<file path="config.mk">
export PLATFORM = ihp-sg13g2
export DESIGN_NAME = idli_fetch_m
export DESIGN_NICKNAME = d
export VERILOG_FILES = /design/src/rtl/idli_fetch_m.sv
export SDC_FILE = /design/constraint.sdc
export NUM_CORES = 1
export LEC_CHECK = 0
export BUFFER_PORTS_ARGS = -buffer_cell sg13g2_buf_2
export CAP_MARGIN = 15
export CORE_UTILIZATION = 49
export DETAILED_ROUTE_END_ITERATION = 10
export PLACE_DENSITY = 0.85
export SKIP_LAST_GASP = 1
export SYNTH_ARGS = -nofsm -noshare
export SYNTH_HDL_FRONTEND = slang
export SYNTH_SLANG_ARGS = --single-unit
</file>
<file path="constraint.sdc">
create_clock -name i_fe_gck -period 1.3 [get_ports i_fe_gck]
set_input_delay 0.195 -clock i_fe_gck [delete_from_list [all_inputs] [get_ports i_fe_gck]]
set_output_delay 0.195 -clock i_fe_gck [all_outputs]
set_load 0.005 [all_outputs]
</file>
<file path="src/rtl/idli_fetch_m.sv">
// idli_fetch_m: instruction fetch sequencer and shared-memory scheduler.
// The block owns the PC and the free-running 2-bit cycle-in-word counter.
// It arbitrates the one-word-per-slot memory port between fetch and the LSU.
// Fetched words stream to decode one nibble per cycle.
// A redirect inside a fetch data phase squashes the rest of that fetch.
// Optional feature: define IDLI_FETCH_ANTI_STARVE_EN to force a fetch slot
// after STARVE_MAX consecutive LSU grants.
module idli_fetch_m #(
   parameter logic [15:0] RST_PC     = 16'h0000,
   parameter int unsigned STARVE_MAX = 4
) (
   input  logic        i_fe_gck,
   input  logic        i_fe_rst_n,
   output logic [1:0]  o_fe_ctr,
   input  logic        i_fe_redirect,
   input  logic [15:0] i_fe_redirect_pc,
   output logic [3:0]  o_fe_enc,
   output logic        o_fe_enc_vld,
   input  logic        i_fe_lsu_req,
   input  logic        i_fe_lsu_wr,
   input  logic [15:0] i_fe_lsu_addr,
   output logic        o_fe_lsu_gnt,
   input  logic [3:0]  i_fe_lsu_wdata,
   output logic [3:0]  o_fe_lsu_rdata,
   output logic        o_fe_lsu_rvld,
   output logic        o_fe_mem_req,
   output logic        o_fe_mem_wr,
   output logic [15:0] o_fe_mem_addr,
   output logic [3:0]  o_fe_mem_wdata,
   input  logic [3:0]  i_fe_mem_rdata
);

   typedef logic [1:0] ctr_t;
   typedef logic [3:0] slice_t;

   typedef enum logic [2:0] {
      OWN_NONE,
      OWN_FETCH,
      OWN_LSU_RD,
      OWN_LSU_WR,
      OWN_FETCH_SQUASH
   } owner_t;

   ctr_t        ctr_q, ctr_d;
   logic [15:0] pc_q, pc_d;
   owner_t      owner_q, owner_d;

   logic        addr_ph;      // address phase of the next slot (ctr == 3)
   logic        force_fetch;  // anti-starvation override of the LSU
   logic        lsu_win;      // LSU owns the next slot
   logic        fetch_win;    // fetch owns the next slot
   logic [15:0] fetch_addr;   // redirect target bypasses the stale PC
   logic        squash_now;   // redirect during a data phase (ctr 0..2)

`ifdef IDLI_FETCH_ANTI_STARVE_EN
   localparam logic [2:0] STARVE_MAX_C = 3'(STARVE_MAX);

   logic [2:0] starve_q, starve_d;

   // Count consecutive LSU grants; a fetch grant restarts the run.
   always_comb begin
      starve_d = starve_q;
      if (fetch_win) begin
         starve_d = 3'd0;
      end else if (lsu_win) begin
         starve_d = starve_q + 3'd1;
      end
   end

   // Starvation counter register.
   always_ff @(posedge i_fe_gck or negedge i_fe_rst_n) begin
      if (!i_fe_rst_n) begin
         starve_q <= 3'd0;
      end else begin
         starve_q <= starve_d;
      end
   end

   assign force_fetch = (starve_q == STARVE_MAX_C);
`else
   // The LSU always has strict priority over fetch.
   assign force_fetch = 1'b0;
`endif

   // Slot arbitration and address selection.
   always_comb begin
      addr_ph    = (ctr_q == 2'd3);
      fetch_addr = i_fe_redirect ? i_fe_redirect_pc : pc_q;
      lsu_win    = addr_ph && i_fe_lsu_req && !force_fetch;
      fetch_win  = addr_ph && !lsu_win;
      squash_now = i_fe_redirect && !addr_ph;
   end

   // Next-state for counter, PC and slot owner.
   always_comb begin
      ctr_d   = ctr_q + 2'd1;
      pc_d    = pc_q;
      owner_d = owner_q;
      if (fetch_win) begin
         pc_d = fetch_addr + 16'd1;
      end else if (i_fe_redirect) begin
         pc_d = i_fe_redirect_pc;
      end
      if (addr_ph) begin
         if (lsu_win) begin
            owner_d = i_fe_lsu_wr ? OWN_LSU_WR : OWN_LSU_RD;
         end else begin
            owner_d = OWN_FETCH;
         end
      end else if (i_fe_redirect && (owner_q == OWN_FETCH)) begin
         owner_d = OWN_FETCH_SQUASH;
      end
   end

   // State registers.
   always_ff @(posedge i_fe_gck or negedge i_fe_rst_n) begin
      if (!i_fe_rst_n) begin
         ctr_q   <= 2'd0;
         pc_q    <= RST_PC;
         owner_q <= OWN_NONE;
      end else begin
         ctr_q   <= ctr_d;
         pc_q    <= pc_d;
         owner_q <= owner_d;
      end
   end

   // Memory port, decode and LSU outputs, decoded from the slot owner.
   always_comb begin
      o_fe_ctr       = ctr_q;
      o_fe_mem_req   = addr_ph;
      o_fe_mem_wr    = lsu_win && i_fe_lsu_wr;
      o_fe_mem_addr  = 16'h0000;
      o_fe_lsu_gnt   = lsu_win;
      o_fe_enc_vld   = 1'b0;
      o_fe_enc       = slice_t'(4'h0);
      o_fe_lsu_rvld  = 1'b0;
      o_fe_lsu_rdata = 4'h0;
      o_fe_mem_wdata = 4'h0;
      if (lsu_win) begin
         o_fe_mem_addr = i_fe_lsu_addr;
      end else if (fetch_win) begin
         o_fe_mem_addr = fetch_addr;
      end
      case (owner_q)
         OWN_FETCH: begin
            if (!squash_now) begin
               o_fe_enc_vld = 1'b1;
               o_fe_enc     = i_fe_mem_rdata;
            end
         end
         OWN_LSU_RD: begin
            o_fe_lsu_rvld  = 1'b1;
            o_fe_lsu_rdata = i_fe_mem_rdata;
         end
         OWN_LSU_WR: begin
            o_fe_mem_wdata = i_fe_lsu_wdata;
         end
         default: begin
         end
      endcase
   end

endmodule
</file>
==> flow_summary.json <==
{
  "layout_worst_path_cycle_share": 0.923,
  "final_antenna_net_count": 0,
  "overall_overflow_remaining_after_global_route": 0,
  "die_width_um": 111,
  "post_synth.cell_area_avg_um2": 14.1,
  "drive_gt1_frac": 0.309,
  "worst_slew_margin_rel": 0.896,
  "critPathLaunch": "o_fe_ctr[0]",
  "skew_ps": 1.65,
  "regArea_um2": 1030,
  "mappedNetlistNets": 247,
  "result_of_the_run": "completed",
  "vdd_ir_drop_max_mv": 3.94,
  "worst-endpoint-arrival_ps": 1010,
  "clockBufferDepth": 2,
  "critical_path.startpoint_type": "flip-flop",
  "tritoncts_num_sinks": 21,
  "dp_hpwl_um": 5650,
  "layout.cells.most_common_list": "sg13g2_buf_2, sg13g2_nand2_1, sg13g2_dfrbpq_1",
  "cts-buffers-inserted": 5,
  "synth_ff_type": "sg13g2_dfrbpq_1",
  "pre_cts_ws_ps": 28.2,
  "vias_per_cell": 5.42,
  "synthesis.area_um2": 2850,
  "cellLeakagePower_nw": 126,
  "count_of_distinct_cell_types_in_the_synthesized_netlist": 26,
  "floorplan.die_area_um2": 12400,
  "fanout_violations": 0,
  "clk_latency_ps": 190,
  "finalWorstPathRequiredPeriod_ps": 1200,
  "setup_viol_count_final": 0,
  "number_of_hold_violations_in_the_final_report": 0,
  "fin_cells": 304,
  "synth.yosys.seq_area_share": 0.360,
  "die-height_um": 111,
  "cp.required_ps": 1110,
  "vias_in_the_first_global_route": 1648,
  "tapcell.inserted": 0,
  "cts_htree_levels": 2,
  "drv_slew": 0,
  "setup_repair_after_global_routing_missed_its_margin": "true",
  "crit_path_cell_trace": "nand3b_1, buf_1, nor2b_1, a21o_1, buf_2",
  "n_antenna_cell": 0,
  "critical_path_endpoint": "o_fe_mem_addr[0]",
  "worst-r2r-setup-slack_ps": 130,
  "maxCapViolations": 0,
  "tritoncts": "built",
  "max_slew.worst_pin.slew_ps": 261,
  "ioPinCount": 80,
  "count_of_buffers_from_port_buffering": 79,
  "worst_setup_path_end_kind": "primary output",
  "min_path_type": "in2reg",
  "core.rowCount": 19,
  "p_total_mw": 1.50,
  "ctsRootBufferMaster": "sg13g2_buf_4",
  "slowest_delay_ps": 240,
  "finalNetCount": 348,
  "routed-via-count": 1648,
  "reg2reg_to": "pc_q[15]",
  "fin_hold_ws_ps": 215,
  "antenna_found_initial": 0,
  "critPathMaxFanout": 5,
  "route.final.wire_length_um": 6580,
  "placement.cell_area_um2": 3670,
  "r2r_start": "o_fe_ctr[0]",
  "clock.fmax_mhz": 833,
  "synthToLayoutAreaGrowth_pct": 32.0,
  "yosysTopAreaCellShare": 0.360,
  "synth_cells": 202,
  "placeable_core_area_um2": 5450,
  "starting_density_of_the_core": 0.524,
  "first_pass_iters": 4,
  "gp_congestion": 0.535,
  "layout.cells.most_common": "sg13g2_buf_2",
  "worst_path_max_delay_cell": "sg13g2_dfrbpq_1",
  "r2r_cells": 6,
  "grt_first_pass_wirelength_um": 10300,
  "grt_max_degree": 9,
  "dr.first_iter.drc_count": 61,
  "postLayoutCellArea_um2": 3770,
  "power.density_nw_per_um2": 398,
  "place.detailed.instances": 296,
  "routed_wire_length_per_instance_um": 21.6,
  "multi_input_area_um2": 1690,
  "layout.filler_cells": 285,
  "drc": 0,
  "cts_clock_pin_slew_for_the_worst_setup_and_hold_paths_ps": 40,
  "synth.largest_area_cell": "sg13g2_dfrbpq_1",
  "ys_seq_elements": 21,
  "timing_worst_setup_path_type": "reg2out",
  "synth.area.top_cells": "sg13g2_dfrbpq_1, sg13g2_nand2_1, sg13g2_mux2_1, sg13g2_xnor2_1, sg13g2_a21oi_1",
  "grt_util_all_layers": 0.0742,
  "worst_slack_ps": 99.5,
  "synthesis.yosys.warnings": 1
}
## through the flow
step / utilization / TNS (ps)
2_1_floorplan: - / 0
3_3_place_gp: 0.673 / 0
3_5_place_dp: 0.673 / 0
4_1_cts: 0.690 / 0
5_1_grt: 0.692 / -15.2
6_report: 0.692 / 0
## report_power, final
part | internal, mW | switching [mW]
sequential | 0.921 | 0.0247
clock | 0.149 | 0.157
combinational | 0.133 | 0.117
total | 1.20 | 0.299
## cell type report
class,instances,area share
Multi-Input combinational cell,163,0.447
Clock buffer,5,0.0193
Timing Repair Buffer,104,0.245
Inverter,8,0.0116
Clock inverter,3,0.00433
Sequential cell,21,0.273
## sequential cells by signal (all words and copies together), names as in the netlist
register / count
o_fe_ctr: 2
pc_q: 16
owner_q: 3
## metal layers
metal   vias to the layer above  global-route usage  wire length [µm]
Metal3                       33               0.120              2910
Metal5                        -                   0                12
Metal4                        5                   0               123
Metal1                      898                   -                 -
Metal2                      712               0.186              3540
## worst min-delay path by stage
| stage | start | endpoint | depth (start not counted) |
|---|---|---|---|
| floorplan | o_fe_ctr[1] | o_fe_ctr[1] | 1 |
| global placement | o_fe_ctr[1] | o_fe_ctr[1] | 1 |
| detailed placement | o_fe_ctr[1] | o_fe_ctr[1] | 1 |
| CTS | i_fe_lsu_wr | owner_q[0] | 3 |
| global route | i_fe_lsu_wr | owner_q[0] | 3 |
| finish | i_fe_lsu_wr | owner_q[0] | 3 |
## cells in the mapped netlist (5+ instances only)
cell type        number
sg13g2_a21oi_1       20
sg13g2_and2_1        15
sg13g2_buf_1          6
sg13g2_dfrbpq_1      21
sg13g2_inv_1          8
sg13g2_mux2_1        13
sg13g2_nand2_1       33
sg13g2_nand2b_1       6
sg13g2_nand3_1       11
sg13g2_nor2_1        13
sg13g2_nor2b_1        5
sg13g2_o21ai_1        7
sg13g2_xnor2_1       13
sg13g2_xor2_1         6
## repair_timing
item,CTS,global route
endpoints found under the setup margin,4,9
setup buffers,0,0
hold buffers,0,0
gates resized for setup,1,4
## critical path: cells and delay by family, from the launching register on
| family | cells | cell delay (ps) |
|---|---|---|
| simple gates | 2 | 290 |
| buf+inv | 2 | 180 |
| flops | 1 | 240 |
| compound gates | 1 | 110 |
## kinds of logic (layout without fill, tap and decap cells)
kind of cell           count (synthesis)  in the layout  share of synthesized area
AND/OR/NAND/NOR                       95             95                      0.286
AO/OA/AOI/OAI                         36             36                      0.124
flip-flops                            21             21                      0.360
XOR/XNOR                              19             19                     0.0966
buffers and inverters                 18            120                     0.0502
multiplexers                          13             13                     0.0826
(Power assumes the default switching activity.)
